This run uses the IHP SG13G2 PDK with a modified .lib file. The gates' delay, capacitance and power values were changed, so the results differ from those of the original IHP SG13G2. The other PDK files (.lef, .gds, wire RC) are unchanged.

===== config.mk =====
export PLATFORM = ihp-sg13g2
export DESIGN_NAME = deck_shuffler
export DESIGN_NICKNAME = d
export VERILOG_FILES = /design/src/rtl/deck_shuffler.sv
export SDC_FILE = /design/constraint.sdc
export NUM_CORES = 1
export LEC_CHECK = 0
export ABC_AREA = 0
export BUFFER_PORTS_ARGS = -buffer_cell sg13g2_buf_2
export CORE_AREA = 20 20 370 373
export DETAILED_ROUTE_END_ITERATION = 16
export DIE_AREA = 0 0 390 393
export LIB_FILES = /design/modified/sg13g2_stdcell_typ_1p20V_25C.lib
export PLACE_DENSITY_LB_ADDON = 0.2
export SLEW_MARGIN = 20
export SYNTH_ARGS = -nofsm -noshare
export SYNTH_HDL_FRONTEND = slang
export SYNTH_SLANG_ARGS = --single-unit

===== constraint.sdc =====
create_clock -name clock -period 2.75 [get_ports clock]
set_clock_uncertainty 0.05 [all_clocks]
set_input_delay 0.4125 -clock clock [delete_from_list [all_inputs] [get_ports clock]]
set_output_delay 0.4125 -clock clock [all_outputs]
set_load 0.02 [all_outputs]

===== src/rtl/deck_shuffler.sv =====
// Fisher-Yates deck shuffler: builds an identity deck, shuffles it with rejection
// sampling on a free-running random source, then deals cards one per request.
module deck_shuffler #(
    parameter int N_CARDS = 52,
    parameter int W       = 6
) (
    input  logic         clock,
    input  logic         reset,
    input  logic         start,
    input  logic [W-1:0] rnd_in,
    output logic         busy,
    output logic         done,
    input  logic         deal_req,
    output logic         card_valid,
    output logic [W-1:0] card_out,
    output logic [W-1:0] cards_left,
    output logic         deck_empty
);

    typedef enum logic [1:0] {IDLE, INIT, DRAW, READY} state_t;

    localparam logic [W-1:0] LAST = W'(N_CARDS - 1);
    localparam logic [W-1:0] FULL = W'(N_CARDS);
    localparam logic [W-1:0] ONE  = W'(1);

    state_t       state, state_next;
    logic [W-1:0] deck [0:N_CARDS-1];
    logic [W-1:0] k, i, p;
    logic [W-1:0] mask, j;
    logic         accept;

    // Smallest all-ones value covering v: smear every set bit downwards.
    function automatic logic [W-1:0] mask_of(input logic [W-1:0] v);
        logic [W-1:0] m;
        m = v;
        for (int s = 1; s < W; s++) begin
            m = m | (v >> s);
        end
        return m;
    endfunction

    assign mask   = mask_of(i);
    assign j      = rnd_in & mask;
    assign accept = (j <= i);

    assign busy       = (state == INIT) || (state == DRAW);
    assign deck_empty = (state == READY) && (cards_left == '0);

    always_comb begin
        state_next = state;
        case (state)
            IDLE:    if (start) state_next = INIT;
            INIT:    if (k == LAST) state_next = DRAW;
            DRAW:    if (accept && (i == ONE)) state_next = READY;
            READY:   if (start) state_next = INIT;
            default: state_next = IDLE;
        endcase
    end

    always_ff @(posedge clock or posedge reset) begin
        if (reset) begin
            state      <= IDLE;
            k          <= '0;
            i          <= '0;
            p          <= '0;
            cards_left <= '0;
            done       <= 1'b0;
            card_valid <= 1'b0;
            card_out   <= '0;
        end else begin
            state      <= state_next;
            done       <= 1'b0;
            card_valid <= 1'b0;
            case (state)
                IDLE: k <= '0;
                INIT: begin
                    if (k != LAST) k <= k + 1'b1;
                    else           i <= LAST;
                end
                DRAW: begin
                    if (accept) begin
                        if (i == ONE) begin
                            done       <= 1'b1;
                            cards_left <= FULL;
                            p          <= '0;
                        end else begin
                            i <= i - 1'b1;
                        end
                    end
                end
                READY: begin
                    // A reshuffle request wins over a deal in the same cycle.
                    if (start) begin
                        k          <= '0;
                        cards_left <= '0;
                    end else if (deal_req && (cards_left != '0)) begin
                        card_valid <= 1'b1;
                        card_out   <= deck[p];
                        p          <= p + 1'b1;
                        cards_left <= cards_left - 1'b1;
                    end
                end
                default: ;
            endcase
        end
    end

    // Deck contents need no reset; INIT rebuilds them before every shuffle.
    always_ff @(posedge clock) begin
        if (state == INIT) begin
            deck[k] <= k;
        end else if ((state == DRAW) && accept) begin
            deck[i] <= deck[j];
            deck[j] <= deck[i];
        end
    end

endmodule

===== ihp-sg13g2_excerpts/config.mk =====
# Some lines of ihp-sg13g2/config.mk
# A value set with ?= is a default, which the design's own settings replace.
export DONT_USE_CELLS += \
sg13g2_lgcp_1 \
sg13g2_sighold \
sg13g2_slgcp_1 \
sg13g2_dfrbp_2
export CORE_MARGIN ?= 17.5
export PLACE_DENSITY ?= 0.65
export MIN_ROUTING_LAYER    ?= Metal2
export MAX_ROUTING_LAYER    ?= Metal5

===== ihp-sg13g2_excerpts/tech.lef =====
# Some lines of ihp-sg13g2/lef/sg13g2_tech.lef
LAYER Metal1
  TYPE ROUTING ;
  DIRECTION HORIZONTAL ;
  PITCH 0.42 ;
  WIDTH 0.16 ;
END Metal1
LAYER Metal2
  TYPE ROUTING ;
  DIRECTION VERTICAL ;
  PITCH 0.48 ;
  WIDTH 0.20 ;
END Metal2
LAYER Metal3
  TYPE ROUTING ;
  DIRECTION HORIZONTAL ;
  PITCH 0.42 ;
  WIDTH 0.20 ;
END Metal3
LAYER Metal4
  TYPE ROUTING ;
  DIRECTION VERTICAL ;
  PITCH 0.48 ;
  WIDTH 0.20 ;
END Metal4
LAYER Metal5
  TYPE ROUTING ;
  DIRECTION HORIZONTAL ;
  PITCH 0.42 ;
  WIDTH 0.20 ;
END Metal5
# Some lines of ihp-sg13g2/lef/sg13g2_stdcell.lef
SITE CoreSite
  CLASS CORE ;
  SIZE 0.48 BY 3.78 ;
END CoreSite

===== ihp-sg13g2_excerpts/setRC.tcl =====
# Some lines of ihp-sg13g2/setRC.tcl
# kohm/um and pF/um, for estimates until the routed wires are extracted.
set_layer_rc -layer Metal2 -resistance 2.53519E-03 -capacitance 1.69121E-04
set_layer_rc -layer Metal3 -resistance 1.54329E-03 -capacitance 1.82832E-04
set_layer_rc -layer Metal4 -resistance 6.31424E-04 -capacitance 1.66454E-04
set_layer_rc -layer Metal5 -resistance 6.84051E-04 -capacitance 8.57431E-05
set_wire_rc -signal -resistance 2.07259E-03 -capacitance 1.73072E-04
set_wire_rc -clock -resistance 2.48603E-03 -capacitance 1.44812E-04

===== ihp-sg13g2_excerpts/modified/cells.lib =====
/* Modified .lib (not the original IHP SG13G2 values) */
/* An excerpt, not the whole library; the values are the modified ones that the flow read. It holds,
   for a selection of cell families, the type with the most instances after synthesis (run 1). Some
   cells of the worst setup path after synthesis (run 1) are included. Delay tables are given for
   some arcs of that path, cut to the rows and columns near its slews and loads. Where several
   tables fit an arc's edges, the slowest sets its delay; tables that set no delay on this path are
   left out. Further tables are examples, with their first few index points only. Everything else is
   left out. */
/* /design/modified/sg13g2_stdcell_typ_1p20V_25C.lib (modified) */
library (sg13g2_stdcell_typ_1p20V_25C) {
  delay_model : table_lookup;
  capacitive_load_unit (1,pf);
  leakage_power_unit : "1pW";
  time_unit : "1ns";
  voltage_unit : "1V";
  nom_voltage : 1.2;
  power_lut_template (POWER_7x7ds1) {
    variable_1 : input_transition_time;
    variable_2 : total_output_net_capacitance;
  }
  lu_table_template (TIMING_DELAY_7x7ds1) {
    variable_1 : input_net_transition;
    variable_2 : total_output_net_capacitance;
  }
  power_lut_template (passive_POWER_7x1ds1) {
    variable_1 : input_transition_time;
  }
  cell (sg13g2_a22oi_1) {
    area : 10.8486;
    cell_leakage_power : 123.59;
    pin (Y) {
      direction : "output";
      function : "!((A1*A2)+(B1*B2))";
      max_capacitance : 0.3;
      timing () {
        related_pin : "B1";
        timing_sense : negative_unate;
        timing_type : combinational;
        when : "(A1 * !A2)";
        cell_rise (TIMING_DELAY_7x7ds1) {
          index_1 ("0.0186, 0.0966, 0.174");
          index_2 ("0.001, 0.0234");
          values ( \
            "0.0627134, 0.208214", \
            "0.096353, 0.24775", \
            "0.119298, 0.285597" \
          );
        }
      }
      internal_power () {
        related_pin : "B2";
        rise_power (POWER_7x7ds1) {
          index_1 ("0.0186, 0.0966");
          index_2 ("0.001, 0.0234, 0.039");
          values ( \
            "0.00419729, 0.00459363, 0.00457449", \
            "0.00376776, 0.00422686, 0.00432486" \
          );
        }
      }
    }
    pin (A1) {
      direction : "input";
      capacitance : 0.00328983;
    }
    pin (A2) {
      direction : "input";
      capacitance : 0.00328143;
    }
    pin (B1) {
      direction : "input";
      capacitance : 0.00322014;
    }
    pin (B2) {
      direction : "input";
      capacitance : 0.00319631;
    }
  }
  cell (sg13g2_and2_1) {
    area : 9.072;
    cell_leakage_power : 125.225;
    pin (X) {
      direction : "output";
      function : "(A*B)";
      max_capacitance : 0.3;
      timing () {
        related_pin : "A";
        timing_sense : positive_unate;
        timing_type : combinational;
        cell_rise (TIMING_DELAY_7x7ds1) {
          index_1 ("0.0186, 0.0966");
          index_2 ("0.001, 0.0234, 0.039");
          values ( \
            "0.0841978, 0.171554, 0.227057", \
            "0.125079, 0.213671, 0.269077" \
          );
        }
      }
    }
    pin (A) {
      direction : "input";
      capacitance : 0.00315277;
    }
    pin (B) {
      direction : "input";
      capacitance : 0.00314479;
    }
  }
  cell (sg13g2_buf_1) {
    area : 7.2576;
    cell_leakage_power : 115.833;
    pin (X) {
      direction : "output";
      function : "A";
      max_capacitance : 0.3;
      timing () {
        related_pin : "A";
        timing_sense : positive_unate;
        timing_type : combinational;
        cell_rise (TIMING_DELAY_7x7ds1) {
          index_1 ("0.0186, 0.0966");
          index_2 ("0.039, 0.0648, 0.108");
          values ( \
            "0.201792, 0.29314, 0.445731", \
            "0.244951, 0.336156, 0.48898" \
          );
        }
      }
    }
    pin (A) {
      direction : "input";
      capacitance : 0.00269343;
    }
  }
  cell (sg13g2_buf_2) {
    area : 9.072;
    pin (X) {
      direction : "output";
      function : "A";
      max_capacitance : 0.6;
      timing () {
        related_pin : "A";
        timing_sense : positive_unate;
        timing_type : combinational;
        cell_rise (TIMING_DELAY_7x7ds1) {
          index_1 ("0.0186, 0.0966, 0.174, 0.3294, 0.6408");
          index_2 ("0.001, 0.0468, 0.078, 0.1296");
          values ( \
            "0.0712067, 0.160277, 0.215858, 0.307236", \
            "0.118756, 0.209198, 0.264719, 0.356033", \
            "0.149521, 0.241845, 0.297451, 0.388878", \
            "0.194046, 0.291741, 0.346441, 0.437336", \
            "0.25519, 0.365441, 0.419567, 0.509553" \
          );
        }
      }
    }
    pin (A) {
      direction : "input";
      capacitance : 0.00311692;
    }
  }
  cell (sg13g2_dfrbpq_1) {
    area : 48.9888;
    cell_leakage_power : 592.199;
    pin (Q) {
      direction : "output";
      function : "IQ";
      max_capacitance : 0.3;
      timing () {
        related_pin : "CLK";
        timing_sense : non_unate;
        timing_type : rising_edge;
        cell_rise (TIMING_DELAY_7x7ds1) {
          index_1 ("0.0186, 0.0966");
          index_2 ("0.001, 0.0234, 0.039");
          values ( \
            "0.214147, 0.303532, 0.362875", \
            "0.26562, 0.355792, 0.415294" \
          );
        }
      }
    }
    pin (CLK) {
      direction : "input";
      capacitance : 0.00329592;
      internal_power () {
        rise_power (passive_POWER_7x1ds1) {
          index_1 ("0.0186, 0.0966");
          values ( \
            "0.0161283, 0.0155643" \
          );
        }
      }
    }
    pin (D) {
      direction : "input";
      capacitance : 0.00168935;
    }
    pin (RESET_B) {
      direction : "input";
      capacitance : 0.00605313;
    }
    ff (IQ,IQN) {
      clear : "RESET_B'";
      clocked_on : "CLK";
      next_state : "D";
    }
  }
  cell (sg13g2_inv_1) {
    area : 5.4432;
    cell_leakage_power : 66.1534;
    pin (Y) {
      direction : "output";
      function : "!(A)";
      max_capacitance : 0.3;
      timing () {
        related_pin : "A";
        timing_sense : negative_unate;
        timing_type : combinational;
        cell_rise (TIMING_DELAY_7x7ds1) {
          index_1 ("0.0186, 0.0966");
          index_2 ("0.001, 0.0234, 0.039");
          values ( \
            "0.0335205, 0.138382, 0.208863", \
            "0.0649284, 0.207628, 0.280917" \
          );
        }
      }
    }
    pin (A) {
      direction : "input";
      capacitance : 0.00395708;
    }
  }
  cell (sg13g2_mux4_1) {
    area : 38.1024;
    cell_leakage_power : 413.828;
    pin (X) {
      direction : "output";
      function : "(A0*(!S0*!S1))+(A1*(S0*!S1))+(A2*(!S0*S1))+(A3*(S0*S1))";
      max_capacitance : 0.3;
      timing () {
        related_pin : "S0";
        timing_sense : negative_unate;
        timing_type : combinational;
        when : "(A2 * !A3 * S1)";
        cell_fall (TIMING_DELAY_7x7ds1) {
          index_1 ("0.174, 0.3294, 0.6408");
          index_2 ("0.001, 0.0234");
          values ( \
            "0.322009, 0.422096", \
            "0.368092, 0.467941", \
            "0.436938, 0.53712" \
          );
        }
      }
      internal_power () {
        related_pin : "S1";
        rise_power (POWER_7x7ds1) {
          index_1 ("0.0186, 0.0966");
          index_2 ("0.001, 0.0234");
          values ( \
            "0.00691592, 0.00719417", \
            "0.00718878, 0.00752581" \
          );
        }
      }
    }
    pin (A0) {
      direction : "input";
      capacitance : 0.00378406;
    }
    pin (A1) {
      direction : "input";
      capacitance : 0.00375325;
    }
    pin (A2) {
      direction : "input";
      capacitance : 0.00378223;
    }
    pin (A3) {
      direction : "input";
      capacitance : 0.00386622;
    }
    pin (S0) {
      direction : "input";
      capacitance : 0.0112183;
    }
    pin (S1) {
      direction : "input";
      capacitance : 0.00682455;
    }
  }
  cell (sg13g2_nand2_1) {
    area : 7.2576;
    cell_leakage_power : 106.432;
    pin (Y) {
      direction : "output";
      function : "!(A*B)";
      max_capacitance : 0.3;
      timing () {
        related_pin : "A";
        timing_sense : negative_unate;
        timing_type : combinational;
        cell_rise (TIMING_DELAY_7x7ds1) {
          index_1 ("0.0186, 0.0966, 0.174");
          index_2 ("0.001, 0.0234, 0.039");
          values ( \
            "0.0306693, 0.117261, 0.17563", \
            "0.0590026, 0.174843, 0.235293", \
            "0.0731421, 0.220466, 0.288136" \
          );
        }
      }
    }
    pin (A) {
      direction : "input";
      capacitance : 0.00438661;
    }
    pin (B) {
      direction : "input";
      capacitance : 0.00452674;
    }
  }
  cell (sg13g2_nor2_1) {
    area : 7.2576;
    cell_leakage_power : 66.3388;
    pin (Y) {
      direction : "output";
      function : "!(A+B)";
      max_capacitance : 0.3;
      timing () {
        related_pin : "B";
        timing_sense : negative_unate;
        timing_type : combinational;
        cell_fall (TIMING_DELAY_7x7ds1) {
          index_1 ("0.0186, 0.0966, 0.174");
          index_2 ("0.001, 0.0234");
          values ( \
            "0.0221581, 0.074478", \
            "0.0436285, 0.120979", \
            "0.055089, 0.155699" \
          );
        }
      }
    }
    pin (A) {
      direction : "input";
      capacitance : 0.00416573;
    }
    pin (B) {
      direction : "input";
      capacitance : 0.00399911;
    }
  }
  cell (sg13g2_o21ai_1) {
    area : 9.072;
    cell_leakage_power : 168.431;
    pin (Y) {
      direction : "output";
      function : "!((A1+A2)*B1)";
      max_capacitance : 0.3;
      timing () {
        related_pin : "A1";
        timing_sense : negative_unate;
        timing_type : combinational;
        cell_fall (TIMING_DELAY_7x7ds1) {
          index_1 ("0.0966, 0.174");
          index_2 ("0.001, 0.0234");
          values ( \
            "0.0688195, 0.165962", \
            "0.0844928, 0.19392" \
          );
        }
      }
    }
    pin (A1) {
      direction : "input";
      capacitance : 0.00354013;
    }
    pin (A2) {
      direction : "input";
      capacitance : 0.00350763;
    }
    pin (B1) {
      direction : "input";
      capacitance : 0.00337011;
    }
  }
  cell (sg13g2_or2_1) {
    area : 9.072;
    cell_leakage_power : 163.151;
    pin (X) {
      direction : "output";
      function : "(A+B)";
      max_capacitance : 0.3;
    }
    pin (A) {
      direction : "input";
      capacitance : 0.00254281;
    }
    pin (B) {
      direction : "input";
      capacitance : 0.00236603;
    }
  }
  cell (sg13g2_or3_1) {
    area : 12.7008;
    pin (X) {
      direction : "output";
      function : "(A+B+C)";
      max_capacitance : 0.3;
      timing () {
        related_pin : "A";
        timing_sense : positive_unate;
        timing_type : combinational;
        cell_fall (TIMING_DELAY_7x7ds1) {
          index_1 ("0.0186, 0.0966");
          index_2 ("0.001, 0.0234");
          values ( \
            "0.140943, 0.220384", \
            "0.169571, 0.249176" \
          );
        }
      }
    }
    pin (A) {
      direction : "input";
      capacitance : 0.00267206;
    }
    pin (B) {
      direction : "input";
      capacitance : 0.00260346;
    }
    pin (C) {
      direction : "input";
      capacitance : 0.00247517;
    }
  }
  cell (sg13g2_tiehi) {
    area : 7.2576;
    cell_leakage_power : 55.7435;
    pin (L_HI) {
      direction : "output";
      function : "1";
    }
  }
  cell (sg13g2_xor2_1) {
    area : 14.5152;
    cell_leakage_power : 290.163;
    pin (X) {
      direction : "output";
      function : "(A^B)";
      max_capacitance : 0.3;
      timing () {
        related_pin : "A";
        timing_sense : non_unate;
        timing_type : combinational;
        cell_rise (TIMING_DELAY_7x7ds1) {
          index_1 ("0.0186, 0.0966, 0.174");
          index_2 ("0.001, 0.0234, 0.039");
          values ( \
            "0.0522663, 0.169694, 0.250119", \
            "0.0777322, 0.199153, 0.27984", \
            "0.0933165, 0.223951, 0.305314" \
          );
        }
      }
    }
    pin (A) {
      direction : "input";
      capacitance : 0.00856045;
    }
    pin (B) {
      direction : "input";
      capacitance : 0.00765206;
    }
  }
}

The following results are with the modified .lib, not the original.
== Word level (Yosys, flattened, before mapping) ==
Memory sizes are Yosys's and may differ from the RTL's. A register that Yosys moved wholly into a read port is not among the register bits.
Cells that the tools add are included.

* Bits in registers: 28
* Memory bits (writable): 312
* Logic and storage cells: 92
* Memories kept: 1

{| class="wikitable"
|+ Memory list
! memory !! depth !! width !! rd ports !! clocked after Yosys merged registers in !! wr ports !! line !! text
|-
| deck || 52 || 6 || 3 || 1 || 2 || 27 || <nowiki>logic [W-1:0] deck [0:N_CARDS-1];</nowiki>
|}

* Add/subtract/negate cells: 4
* Order comparisons: 1
* Equality and inequality tests: 18
* Muxes and demuxes: 35
* Bitwise logic cells: 7
* Reductions and logical operators: 19

{| class="wikitable"
|+ Operator list
! cell !! count
|-
| $mux 6 || 15
|-
| $pmux 6 s2 || 3
|-
| $pmux 6 s3 || 1
|-
| $add 6x1->6 const B || 2
|-
| $mux 1 || 12
|-
| $ne 2x1->1 const B || 6
|-
| $sub 6x1->6 const B || 2
|-
| $ne 2x2->1 const B || 5
|-
| $reduce_and 3->1 || 3
|-
| $reduce_and 4->1 || 2
|-
| $and 6x6->6 || 1
|-
| $eq 6x1->1 const B || 1
|-
| $eq 6x6->1 const B || 1
|-
| $le 6x6->1 || 1
|-
| $logic_not 6->1 || 1
|-
| $mux 2 || 3
|-
| $ne 6x6->1 const B || 1
|-
| $or 6x1->6 || 1
|-
| $or 6x2->6 || 1
|-
| $or 6x3->6 || 1
|-
| $or 6x4->6 || 1
|-
| $or 6x5->6 || 1
|-
| $pmux 2 s3 || 1
|-
| $reduce_bool 6->1 || 1
|-
| 12 further kinds || 17
|}

== Logic depth before layout (Yosys ltp) ==
Gate-level depths: netlist (run 1).

* Word-level depth: 13
* Gate-level depth with buffers: 16
* Mapped depth without buffers: 9

== Worst setup path after synthesis (run 1) ==
Ideal clock, no wire load.

* Path kind: input port to flip-flop
* Start: input rnd_in[0]
* End: memory deck[49][5]
* Library setup time: 170 ps
* Arrival time: 2,441 ps
* Data required time: 2,530 ps
* Slack: 89 ps
* Cell stages on the path: 11
* Cells stage by stage: buf_2 > buf_1 > buf_2 > mux4_1 > a22oi_1 > nor2_1 > or3_1 > nor4_1 > buf_2 > buf_2 > o21ai_1

{| class="wikitable"
|+ RTL lines
! item !! line !! text
|-
| from (decl) || 10 || <nowiki>input logic [W-1:0] rnd_in,</nowiki>
|-
| to (decl) || 27 ||
|}

== Cells and area after synthesis (run 1), for the excerpt's cell types ==
{| class="wikitable"
|+ Cells by type
! cell !! count !! total area (um2)
|-
| o21ai_1 || 366 || 3,320.4
|-
| a22oi_1 || 359 || 3,894.6
|-
| dfrbpq_1 || 346 || 16,950.1
|-
| mux4_1 || 228 || 8,687.3
|-
| and2_1 || 154 || 1,397.1
|-
| nand2_1 || 145 || 1,052.4
|-
| buf_1 || 132 || 958.0
|-
| nor2_1 || 124 || 899.9
|-
| buf_2 || 96 || 870.9
|-
| inv_1 || 35 || 190.5
|-
| or2_1 || 20 || 181.4
|-
| or3_1 || 10 || 127.0
|-
| xor2_1 || 7 || 101.6
|-
| tiehi || 1 || 7.3
|-
| types not in the excerpt (24) || 526 || 6,305.0
|-
| total || 2,549 || 44,943.6
|}

== Slew, load and delay along the worst setup path after synthesis (run 1) ==
Ideal clock, no wire load.

* Path kind: input port to flip-flop
* Input arrival: 0.4125 ns

{| class="wikitable"
|+ Arcs
! cell !! arc !! transitions !! input slew (ns) !! fanout !! load (pF) !! arc delay (ns)
|-
| buf_2 || A -> X || rise -> rise || 0.0000 || 6 || 0.0237 || 0.1038
|-
| buf_1 || A -> X || rise -> rise || 0.0744 || 10 || 0.0847 || 0.3942
|-
| buf_2 || A -> X || rise -> rise || 0.4458 || 10 || 0.0762 || 0.3707
|-
| mux4_1 || S0 -> X || rise -> fall || 0.2118 || 1 || 0.0031 || 0.3425
|-
| a22oi_1 || B1 -> Y || fall -> rise || 0.0515 || 1 || 0.0041 || 0.0974
|-
| nor2_1 || B -> Y || rise -> fall || 0.0866 || 1 || 0.0027 || 0.0464
|-
| or3_1 || A -> X || fall -> fall || 0.0373 || 1 || 0.0038 || 0.1576
|-
| nor4_1 || D -> Y || fall -> rise || 0.0393 || 1 || 0.0032 || 0.1049
|-
| buf_2 || A -> X || rise -> rise || 0.1188 || 6 || 0.0195 || 0.1643
|-
| buf_2 || A -> X || rise -> rise || 0.0687 || 10 || 0.0368 || 0.1721
|-
| o21ai_1 || A1 -> Y || rise -> fall || 0.1085 || 1 || 0.0017 || 0.0743
|}

* Arrival time: 2.4408 ns
* Data required time: 2.5298 ns
* Slack: 0.0891 ns

The following results are with the modified .lib, not the original.
==> summary.txt, run 1 <==
Status
  • Outcome: complete, but fails checks
  • Violated checks: negative setup slack

STA
  • RSZ-0062 raised after global routing: true
  • Endpoints failing hold: 0
  • Final Hold Slack: 0.292 ns
  • Crit share post-route: 110%
  • Max-fanout violation count: 0
  • Final Setup Violations: 290
  • Rel. slew slack: between 70% and 80%
  • Tmin final: 3.03 ns
  • Final worst setup slack: -0.275 ns
  • Max Clk Rate: 331 MHz
  • Worst-Margin Slew: 0.752 ns
  • Max-slew violations: 0

GRT
  • Overflow after GRT: 0
  • Vias in the first global route: 24700
  • Largest net degree at the start of global routing: 9
  • GRT Total Usage: 12.7%
  • Antenna violations before repair: 0
  • First-pass GRT wire length: 215 mm

Layout
  • Final Instance Count excl. Fillers: approximately 3500
  • Area growth, synth to finish: 29.8%
  • Post-route cell area: between 50000 and 60000 µm²
  • Final nets: approximately 3500
  • Ratio of cells with drive above 1 in the final layout: 18.9%
  • Core Util, Final: 48.0%
  • # diodes: 0

Route
  • Metal3 wire length: between 70 and 80 mm
  • Antenna viol nets, final: 0
  • Via-to-Cell Ratio: 7.40
  • DR DRC count: 0
  • Detailed-route via count: between 20000 and 30000
  • Routed len/inst: approximately 45 µm
  • Routed wire length: ~150 mm
  • Wl on Metal2: about 70 mm
  • Iteration count of the initial detailed-routing pass: 5
  • Initial drt markers: 2263
  • Metal4 WL: 13.2 mm

Die
  • Initial Utilization: 37.0%
  • Well Taps: 0
  • # rows: 92
  • Die area: 153000 µm²
  • Die Y-Extent: 393 µm
  • Die width: ~390 µm
  • I/O Pins: 26
  • Core area: 122000 µm²

Clock tree
  • Max Root-Sink Buffers: 3
  • CTS tree: built
  • CTS clock-pin slew for the worst setup and hold paths: 0.04 ns
  • CTS Buf Count: between 50 and 60
  • Htree depth: 3
  • Sink Count: 346
  • Clock Tree Root: buf_16
  • Worst skew pair latency: 0.43 ns
  • Hold buffers post-CTS: 0

Synth
  • Ys Warns: 1
  • Most numerous cell in the Yosys netlist: o21ai_1
  • FF+latch count, synth: 346
  • Post-synthesis cell type count: 38
  • Sequential fraction of the synthesis area: about 38%
  • Post-synth top cells: o21ai_1, a22oi_1, dfrbpq_1
  • Yosys top cell by area: dfrbpq_1
  • Largest cells by area after synthesis: dfrbpq_1, mux4_1, a22oi_1
  • Area share of the largest cell type after synthesis: a little under two fifths
  • Syn_area_per_cell: between 15 and 20 µm²
  • Post-synthesis cell count: 2549
  • Top FF cell, synth: dfrbpq_1
  • Mapped Area: around 45000 µm²

Job
  • MaxCap Viol Count: 0

Place
  • Port Buffers: 25
  • RD Place Congestion: 0.602
  • Placed Cells: 3331
  • Post-DP HPWL: 124 mm
  • Setup Slack @ Placement: -0.453 ns
  • Placed Area: 53300 µm²

Worst setup path
  • Max FO, Critical Path: 8
  • Req. time, crit path: 2.95 ns
  • Critical path class: register to register
  • Crit. End Element: register
  • Startpoint type of the worst setup path: register
  • Worst EP arrival: 3.22 ns

Power and ir drop
  • Leakage power: 4290 nW
  • PD cells: approximately 270 nW/µm²
  • VDD IR-drop max: 15800 µV

Worst hold path
  • Hold crit path type: primary input to register
-- cell type report --
type	count	area, µm²
Multi-Input combinational cell	1872	25200
Clock buffer	58	2630
Timing Repair Buffer	835	11200
Fill cell	7012	63200
Tie cell	312	2260
Inverter	35	191
Sequential cell	346	17000
-- cell usage in the layout, fill, tap and decap left out, types with 7 or more instances in the layout --
cell type	n
dfrbpq_1	342
nor3_1	21
nand4_1	23
xor2_1	7
a21o_1	12
mux2_1	61
buf_2	191
nor2b_1	38
buf_8	151
tiehi	312
nand3b_1	8
nor2_1	107
nand2_2	23
buf_4	111
or2_1	20
inv_1	35
nand2b_2	7
or3_1	10
buf_16	97
nor3_2	10
buf_1	343
a22oi_1	359
o21ai_1	366
mux4_1	228
nand3_1	76
and2_1	151
a221oi_1	10
nand2b_1	52
a21oi_2	23
nor2_2	23
nand2_1	132
a21oi_1	63
-- worst paths after layout --
kind	from	to	slack [ns]	cells past startpoint
max	i[2]$_DFFE_PP0P_	deck[47][1]$_DFFE_PP_	-0.28	13
min	start	state[0]$_DFFE_PP0P_	0.29	3
max reg2reg	i[2]$_DFFE_PP0P_	deck[47][1]$_DFFE_PP_	-0.28	13
min reg2reg	card_out[3]$_DFFE_PP0P_	card_out[3]$_DFFE_PP0P_	0.36	2
max in group asynchronous	reset	p[3]$_DFFE_PP0P_	1.61	4
min in group asynchronous	reset	cards_left[5]$_DFFE_PP0P_	0.51	2
-- report_power, final --
group / internal, mW / total (mW) / switching (mW)
logic: 0.174 / 0.388 / 0.213
clock network: 4.22 / 6.10 / 1.88
registers: 9.51 / 9.51 / 0.000345
total: 13.9 / 16.0 / 2.09
-- per-layer routing --
metal | GRT usage [%] | vias to the layer above | share of wire, %
Metal1 | - | 11700 | -
Metal2 | 29.2 | 12400 | 45
Metal3 | 21.1 | 1452 | 46
Metal4 | 1.39 | 55 | 8.5
Metal5 | 0.130 | - | 0.59
-- kinds of logic after synthesis --
kind of cell / after synthesis / share of synthesized area (%)
xor gates and xnor gates: 11 / 0.355
DFF: 346 / 37.7
other: 1 / 0.0161
buffers and inverters: 330 / 7.06
and+or+nand+nor: 737 / 14.5
muxes: 289 / 21.8
AOI/OAI and AO/OA: 835 / 18.6
-- worst max-delay path, stage by stage (launching register included) --
cell and delay [ns]:
dfrbpq_2 0.27, or4_1 0.29, o21ai_1 0.23, buf_8 0.20, buf_16 0.12, mux2_1 0.21
a221oi_1 0.38, buf_2 0.24, nand3_1 0.13, buf_2 0.15, nor2_2 0.17, buf_16 0.20
buf_8 0.14, o21ai_1 0.08
-- flip-flops by register name, summed over array words and instances (netlist names) --
signal / count
state: 2
card_valid: 1
k: 6
card_out: 6
i: 6
p: 6
cards_left: 6
deck: 312
done: 1
-- repair_timing --
item                       CTS  global route
setup endpoints to repair  312           312
pin swaps                  121            68
setup buffers               34            42
resized for setup          153            93
-- stage by stage --
step                total power [mW]  setup TNS (ns)
floorplan                       9.84               0
global placement                9.95          -98.57
detailed placement              9.95          -94.54
CTS                             16.0          -23.33
global route                    16.2          -59.38
finish                          16.0          -33.15
Power figures use the tool's default switching activity.
==> inputs of run 2 (changes only) <==
==> constraint.sdc (replaced) <==
create_clock -name clock -period 2.75 [get_ports clock]
set_clock_uncertainty 0.05 [all_clocks]
set_input_delay 0.55 -clock clock [delete_from_list [all_inputs] [get_ports clock]]
set_output_delay 0.55 -clock clock [all_outputs]
set_load 0.02 [all_outputs]
The following results are with the modified .lib, not the original.
==> run 2 against run 1 <==
Effect of this change: the flow still finishes with violations (negative setup slack); core utilization increased by 0.61 points; global-route usage increased by 0.34 points; via count increased by 1.3%; register-to-register slack improved by 0.08 ns; power about the same; fmax increased by 2.8%; sequential share of layout area decreased by 0.37 points; combinational power increased by 2%; die area unchanged; clock power about the same; largest power group unchanged.
==> summary.txt, run 2 (same netlist as run 1, synthesis figures left out) <==
Layout
  • Max FFs per register: 312 (unchanged)
  • Area growth, synth to finish: 31.5%
  • Ratio of cells with drive above 1 in the final layout: 20.1% (+1.1 points)
  • Most frequent cells in the layout: o21ai_1, a22oi_1, dfrbpq_1
  • Commonest non-fill, non-tap cell in the layout: o21ai_1
  • Final nets: 3481 (+0.46%)
  • Fillers: 6883 (-1.8%)
  • # diodes: 0 (unchanged)
  • Biggest register: deck
  • Core Util, Final: 48.6% (+0.61 points)

Clock tree
  • Worst skew pair latency: 0.42 ns (about the same)
  • Max Root-Sink Buffers: 3 (unchanged)
  • CTS Buf Count: 53 (unchanged)
  • Sink Count: 346 (unchanged)
  • CTS clock-pin slew for the worst setup and hold paths: 0.04 ns (about the same)
  • Hold buffers post-CTS: 0 (unchanged)
  • Htree depth: 3 (unchanged)
  • CTS tree: built
  • Clock Tree Root: buf_16

STA
  • Crit share post-route: 107% (-3.0 points)
  • Rel. slew slack: 71.3% (+1.3 points)
  • Max-fanout violation count: 0 (unchanged)
  • Endpoints failing hold: 0 (unchanged)
  • Final Hold Slack: 0.351 ns (+0.0589 ns)
  • Post-Route Setup TNS: -25.45 ns (+7.70 ns)
  • Tmin final: 2.94 ns (-0.0819 ns)
  • Final Setup Violations: 299 (+3.1%)
  • Final worst setup slack: -0.193 ns (+0.0819 ns)
  • Max Clk Rate: 340 MHz (+2.8%)
  • Max-slew violations: 0 (unchanged)
  • RSZ-0062 raised after global routing: true
  • Worst-Margin Slew: 0.720 ns (-0.0318 ns)

Route
  • Wl on Metal2: 70.6 mm (+1.3%)
  • Iteration count of the initial detailed-routing pass: 5 (unchanged)
  • Metal3 wire length: 72.8 mm (+3.1%)
  • Routed len/inst: 45.7 µm (+2.4%)
  • Antenna viol nets, final: 0 (unchanged)
  • Initial drt markers: 2492 (+10%)
  • DR DRC count: 0 (unchanged)
  • Metal4 WL: 14.3 mm (+8.6%)
  • Detailed-route via count: 25900 (+1.3%)
  • Routed wire length: 159 mm (+2.9%)
  • Via-to-Cell Ratio: 7.46 (+0.80%)

Worst hold path
  • Hold crit path type: register to register

GRT
  • Overflow after GRT: 0 (unchanged)
  • Antenna violations before repair: 0 (unchanged)
  • First-pass GRT wire length: 221 mm (+3.0%)
  • GRT Total Usage: 13.1% (+0.34 points)
  • Vias in the first global route: 25100 (+1.8%)
  • Largest net degree at the start of global routing: 9 (unchanged)

Place
  • Post-DP HPWL: 127 mm (+2.4%)
  • Port Buffers: 25 (unchanged)
  • RD Place Congestion: 0.589 (-2.1%)
  • Setup Slack @ Placement: -0.633 ns (-0.179 ns)

Die
  • I/O Pins: 26 (unchanged)
  • # rows: 92 (unchanged)
  • Well Taps: 0 (unchanged)
  • Initial Utilization: 37.0% (unchanged)
  • Die width: 390 µm (unchanged)
  • Core area: 122000 µm² (unchanged)
  • Die area: 153000 µm² (unchanged)
  • Die Y-Extent: 393 µm (unchanged)

Power and ir drop
  • Leakage power: 4280 nW (-0.30%)
  • PD cells: 271 nW/µm² (-1.3%)
  • VDD IR-drop max: 7540 µV (-52%)
  • Tot Pwr: 16.0 mW (about the same)

Worst setup path
  • CP max-delay cell: a221oi_1
  • Bufs and invs on worst path: 6 (unchanged)
  • Startpoint type of the worst setup path: register
  • Crit. End Element: register
  • Worst EP arrival: 3.13 ns (-0.09 ns)
  • Critical path class: register to register
  • CP Cell Sequence: or4_1, buf_2, o21ai_1, buf_8, buf_8, mux2_1, a221oi_1, a21oi_2, or4_1, nor4_2, buf_2, buf_16, buf_16, o21ai_1
  • Peak per-stage delay on the critical path: 0.29 ns (-0.09 ns)
  • Top cell family by delay on the critical path: buffers and inverters
  • Req. time, crit path: 2.93 ns (-0.02 ns)
  • Max FO, Critical Path: 8 (unchanged)

Status
  • Outcome: complete, but fails checks
  • Violated checks: negative setup slack

Job
  • MaxCap Viol Count: 0 (unchanged)
run 2: through the flow:
step                      cells  instance area, µm²
final                      3474               59100
after global routing       3474               59100
after CTS                  3461               58700
after detailed placement   3336               53700
after global placement     3335               53700
after floorplan            2860               47200
run 2: worst register-to-register path, delay by kind of cell, from the launching register on:
family / cells / stage delay (ns)
buf+inv: 6 / 0.90
compound gates: 4 / 0.70
simple gates: 3 / 0.62
flops: 1 / 0.25
mux: 1 / 0.23
run 2: routing by layer:
metal / global-route usage [%] / up-vias / part of all wire [%]
Metal5: 0.117 / - / 0.73
Metal2: 29.4 / 12600 / 44
Metal4: 1.77 / 89 / 9.0
Metal3: 21.8 / 1521 / 46
Metal1: - / 11700 / -
run 2: path summary, 6_finish.rpt:
path	from	end	slack (ns)	depth (start not counted)
setup reg to reg	i[3]$_DFFE_PP0P_	deck[27][2]$_DFFE_PP_	-0.19	14
hold / removal	card_out[3]$_DFFE_PP0P_	card_out[3]$_DFFE_PP0P_	0.35	2
max in group asynchronous	reset	k[3]$_DFFE_PP0P_	1.37	4
hold reg to reg	card_out[3]$_DFFE_PP0P_	card_out[3]$_DFFE_PP0P_	0.35	2
min in group asynchronous	reset	p[0]$_DFFE_PP0P_	0.70	2
setup / recovery	i[3]$_DFFE_PP0P_	deck[27][2]$_DFFE_PP_	-0.19	14
run 2: layout make-up:
cell class / instances / area, µm² / share of cell area (%)
Timing Repair Buffer: 851 / 11800 / 20.0
Sequential cell: 346 / 17000 / 28.7
Multi-Input combinational cell: 1872 / 25200 / 42.7
Inverter: 35 / 191 / 0.322
Tie cell: 312 / 2260 / 3.83
Clock buffer: 58 / 2630 / 4.45
run 2: power breakdown:
| group | total, mW | switching, mW | internal [mW] |
|---|---|---|---|
| registers | 9.51 | 0.000340 | 9.51 |
| logic | 0.397 | 0.213 | 0.183 |
| clock network | 6.09 | 1.87 | 4.22 |
| total | 16.0 | 2.09 | 13.9 |
run 2: what timing repair did:
action,in CTS,in global routing
pin swaps,189,52
setup buffers,109,20
setup endpoints to repair,312,312
cloned,0,0
resized for setup,210,63
==> inputs of run 3 (changes only) <==
--- a/config.mk
+++ b/config.mk
@@ -7,9 +7,9 @@
 export LEC_CHECK = 0
 export ABC_AREA = 0
 export BUFFER_PORTS_ARGS = -buffer_cell sg13g2_buf_2
-export CORE_AREA = 20 20 370 373
+export CORE_AREA = 20 20 300 303
 export DETAILED_ROUTE_END_ITERATION = 16
-export DIE_AREA = 0 0 390 393
+export DIE_AREA = 0 0 320 323
 export LIB_FILES = /design/modified/sg13g2_stdcell_typ_1p20V_25C.lib
 export PLACE_DENSITY_LB_ADDON = 0.2
 export SLEW_MARGIN = 20
==> constraint.sdc (replaced) <==
create_clock -name clock -period 2.75 [get_ports clock]
set_clock_uncertainty 0.05 [all_clocks]
set_input_delay 0.55 -clock clock [delete_from_list [all_inputs] [get_ports clock]]
set_output_delay 0.55 -clock clock [all_outputs]
set_load 0.1 [all_outputs]
The following results are with the modified .lib, not the original.
==> run 3 against run 2 <==
Effect of this change: the flow still finishes with violations (negative setup slack); fmax shrank 2.4%; worst hold slack lost 0.0096 ns; cell area up 0.55%; wire length decreased by 3.4%; core utilization increased by 27 points; worst setup slack lost 0.073 ns; global-route usage grew 5.1 points; die area down 33%; clock-buffer cell count is the same; critical path depth rose by 1; sequential power about the same; flip-flop and latch count is the same; largest cell class unchanged; largest power group unchanged.
==> summary.txt, run 3 (same netlist as run 1, synthesis figures left out) <==
Status
  • Outcome: complete, but fails checks
  • Violated checks: negative setup slack

Place
  • Port Buffers: 25 (unchanged)
  • Post-DP HPWL: 116 mm (-8.6%)
  • RD Place Congestion: 0.708 (+20%)
  • Placed Cells: 3296 (-1.2%)

Clock tree
  • Clock Tree Root: buf_16
  • CTS tree: built
  • CTS Buf Count: 53 (unchanged)
  • CTS clock-pin slew for the worst setup and hold paths: 0.04 ns (about the same)
  • Htree depth: 3 (unchanged)
  • Sink Count: 346 (unchanged)
  • Worst skew pair latency: 0.41 ns (about the same)
  • Max Root-Sink Buffers: 3 (unchanged)
  • Hold buffers post-CTS: 0 (unchanged)

STA
  • RSZ-0062 raised after global routing: true
  • Final Setup Violations: 305 (+2.0%)
  • Max Clk Rate: 332 MHz (-2.4%)
  • Tmin final: 3.02 ns (+0.0732 ns)
  • Final worst setup slack: -0.266 ns (-0.0732 ns)
  • Max-slew violations: 0 (unchanged)
  • Max-fanout violation count: 0 (unchanged)
  • Endpoints failing hold: 0 (unchanged)
  • Crit share post-route: 110% (+2.7 points)
  • Final Hold Slack: 0.342 ns (-0.00960 ns)
  • Worst-Margin Slew: 0.501 ns (-0.219 ns)
  • Rel. slew slack: 80.0% (+8.7 points)

Job
  • MaxCap Viol Count: 0 (unchanged)

Route
  • Wl on Metal2: 60.9 mm (-14%)
  • Iteration count of the initial detailed-routing pass: 5 (unchanged)
  • DR DRC count: 0 (unchanged)
  • Initial drt markers: 3429 (+38%)
  • Detailed-route via count: 27600 (+6.6%)
  • Antenna viol nets, final: 0 (unchanged)
  • Metal3 wire length: 64.0 mm (-12%)
  • Routed len/inst: 44.2 µm (-3.3%)
  • Via-to-Cell Ratio: 7.96 (+6.7%)
  • Routed wire length: 153 mm (-3.4%)
  • Metal4 WL: 25.9 mm (+81%)

GRT
  • Largest net degree at the start of global routing: 9 (unchanged)
  • GRT Total Usage: 18.2% (+5.1 points)
  • Vias in the first global route: 24600 (-2.0%)
  • Overflow after GRT: 0 (unchanged)
  • Antenna violations before repair: 0 (unchanged)
  • First-pass GRT wire length: 208 mm (-6.0%)

Worst hold path
  • Hold Path End: card_out[1]$_DFFE_PP0P_
  • HP Start: card_out[1]$_DFFE_PP0P_
  • Hold Path Cell Cnt: 2 (unchanged)
  • Hold crit path type: register to register

Layout
  • Ratio of cells with drive above 1 in the final layout: 21.5% (+1.4 points)
  • Final Instance Count excl. Fillers: 3471 (-0.086%)
  • Core Util, Final: 75.9% (+27 points)
  • Area of the multi-input gates: 25400 µm² (+0.71%)
  • Area growth, synth to finish: 32.2%
  • Biggest register: deck
  • Fillers: 3052 (-56%)
  • # diodes: 0 (unchanged)
  • Most frequent cells in the layout: o21ai_1, a22oi_1, dfrbpq_1
  • Final nets: 3478 (-0.086%)
  • Register area: 17000 µm² (about the same)
  • Commonest non-fill, non-tap cell in the layout: o21ai_1
  • Max FFs per register: 312 (unchanged)

Worst setup path
  • Reg2reg end: deck[21][3]$_DFFE_PP_
  • FF-to-FF path depth: 15 (+1)
  • Max FO, Critical Path: 8 (unchanged)
  • Startpoint type of the worst setup path: register
  • Crit. End Element: register
  • Critical path class: register to register
  • R2r setup slk: -0.27 ns (-0.07 ns)
  • Worst EP arrival: 3.19 ns (+0.06 ns)
  • Req. time, crit path: 2.92 ns (about the same)
  • R2R Path Start: i[3]$_DFFE_PP0P_

Power and ir drop
  • VDD IR-drop max: 15400 µV (+100%)
  • Tot Pwr: 16.0 mW (about the same)
  • PD cells: 269 nW/µm² (-0.59%)
  • Leakage power: 1770 nW (-59%)

Die
  • I/O Pins: 26 (unchanged)
  • Well Taps: 0 (unchanged)
  • Die Y-Extent: 323 µm (-18%)
  • Core area: 78300 µm² (-36%)
  • Die area: 103000 µm² (-33%)
  • # rows: 74 (-20%)
  • Initial Utilization: 57.4% (+20 points)
  • Die width: 320 µm (-18%)
## run 3: changes by cell type in the layout (fill, tap and decap cells not counted), sizes merged
cell,before,now
buf,909,906
## run 3: final cells by class
type / count / area share, %
Multi-Input combinational cell: 1872 / 42.8
Sequential cell: 346 / 28.5
Timing Repair Buffer: 848 / 20.1
Clock buffer: 58 / 4.43
Tie cell: 312 / 3.81
Inverter: 35 / 0.333
## run 3: layer usage
layer | share of wire [%] | vias up | global-route usage (%)
Metal1 | - | 11700 | -
Metal2 | 40 | 13000 | 42.3
Metal3 | 42 | 2764 | 27.3
Metal4 | 17 | 161 | 4.24
Metal5 | 1.7 | - | 0.876
## run 3: power by group
| part | switching, mW | internal [mW] | total [mW] |
|---|---|---|---|
| registers | 0.000332 | 9.51 | 9.51 |
| logic | 0.226 | 0.201 | 0.428 |
| clock network | 1.84 | 4.22 | 6.06 |
| total | 2.06 | 13.9 | 16.0 |
## run 3: how the worst max path moves through the flow
stage	startpoint	end
after floorplan	rnd_in[0]	deck[10][2]$_DFFE_PP_
after global placement	rnd_in[1]	deck[17][2]$_DFFE_PP_
after detailed placement	rnd_in[1]	deck[22][2]$_DFFE_PP_
after CTS	i[5]$_DFFE_PP0P_	deck[6][2]$_DFFE_PP_
after global routing	i[3]$_DFFE_PP0P_	deck[38][0]$_DFFE_PP_
final	i[3]$_DFFE_PP0P_	deck[21][3]$_DFFE_PP_
## run 3: repair_timing
action,in CTS,in global routing
endpoints found under the setup margin,312,312
gates cloned,0,0
setup buffers,44,84
resized for setup,140,276
pin swaps,86,196
## run 3: stage by stage
stage	instance area, µm²	setup slack (ns)	TNS, ns
after floorplan	47200	0.0546	0
after global routing	59400	-0.295	-61.11
after detailed placement	52800	-0.691	-144.78
after CTS	56800	-0.111	-5.27
after global placement	52800	-0.635	-123.49
final	59400	-0.266	-53.44
## run 3: worst max-delay path: stages, from the launching register on
cell and delay (ns):
dfrbpq_2 0.28, or4_1 0.29, o21ai_1 0.27, buf_2 0.21
buf_8 0.13, nor3_2 0.05, buf_4 0.17, buf_8 0.14
buf_1 0.09, a22oi_1 0.15, a21oi_2 0.16, or4_1 0.27
nor2_2 0.17, buf_16 0.19, buf_8 0.12, o21ai_1 0.08
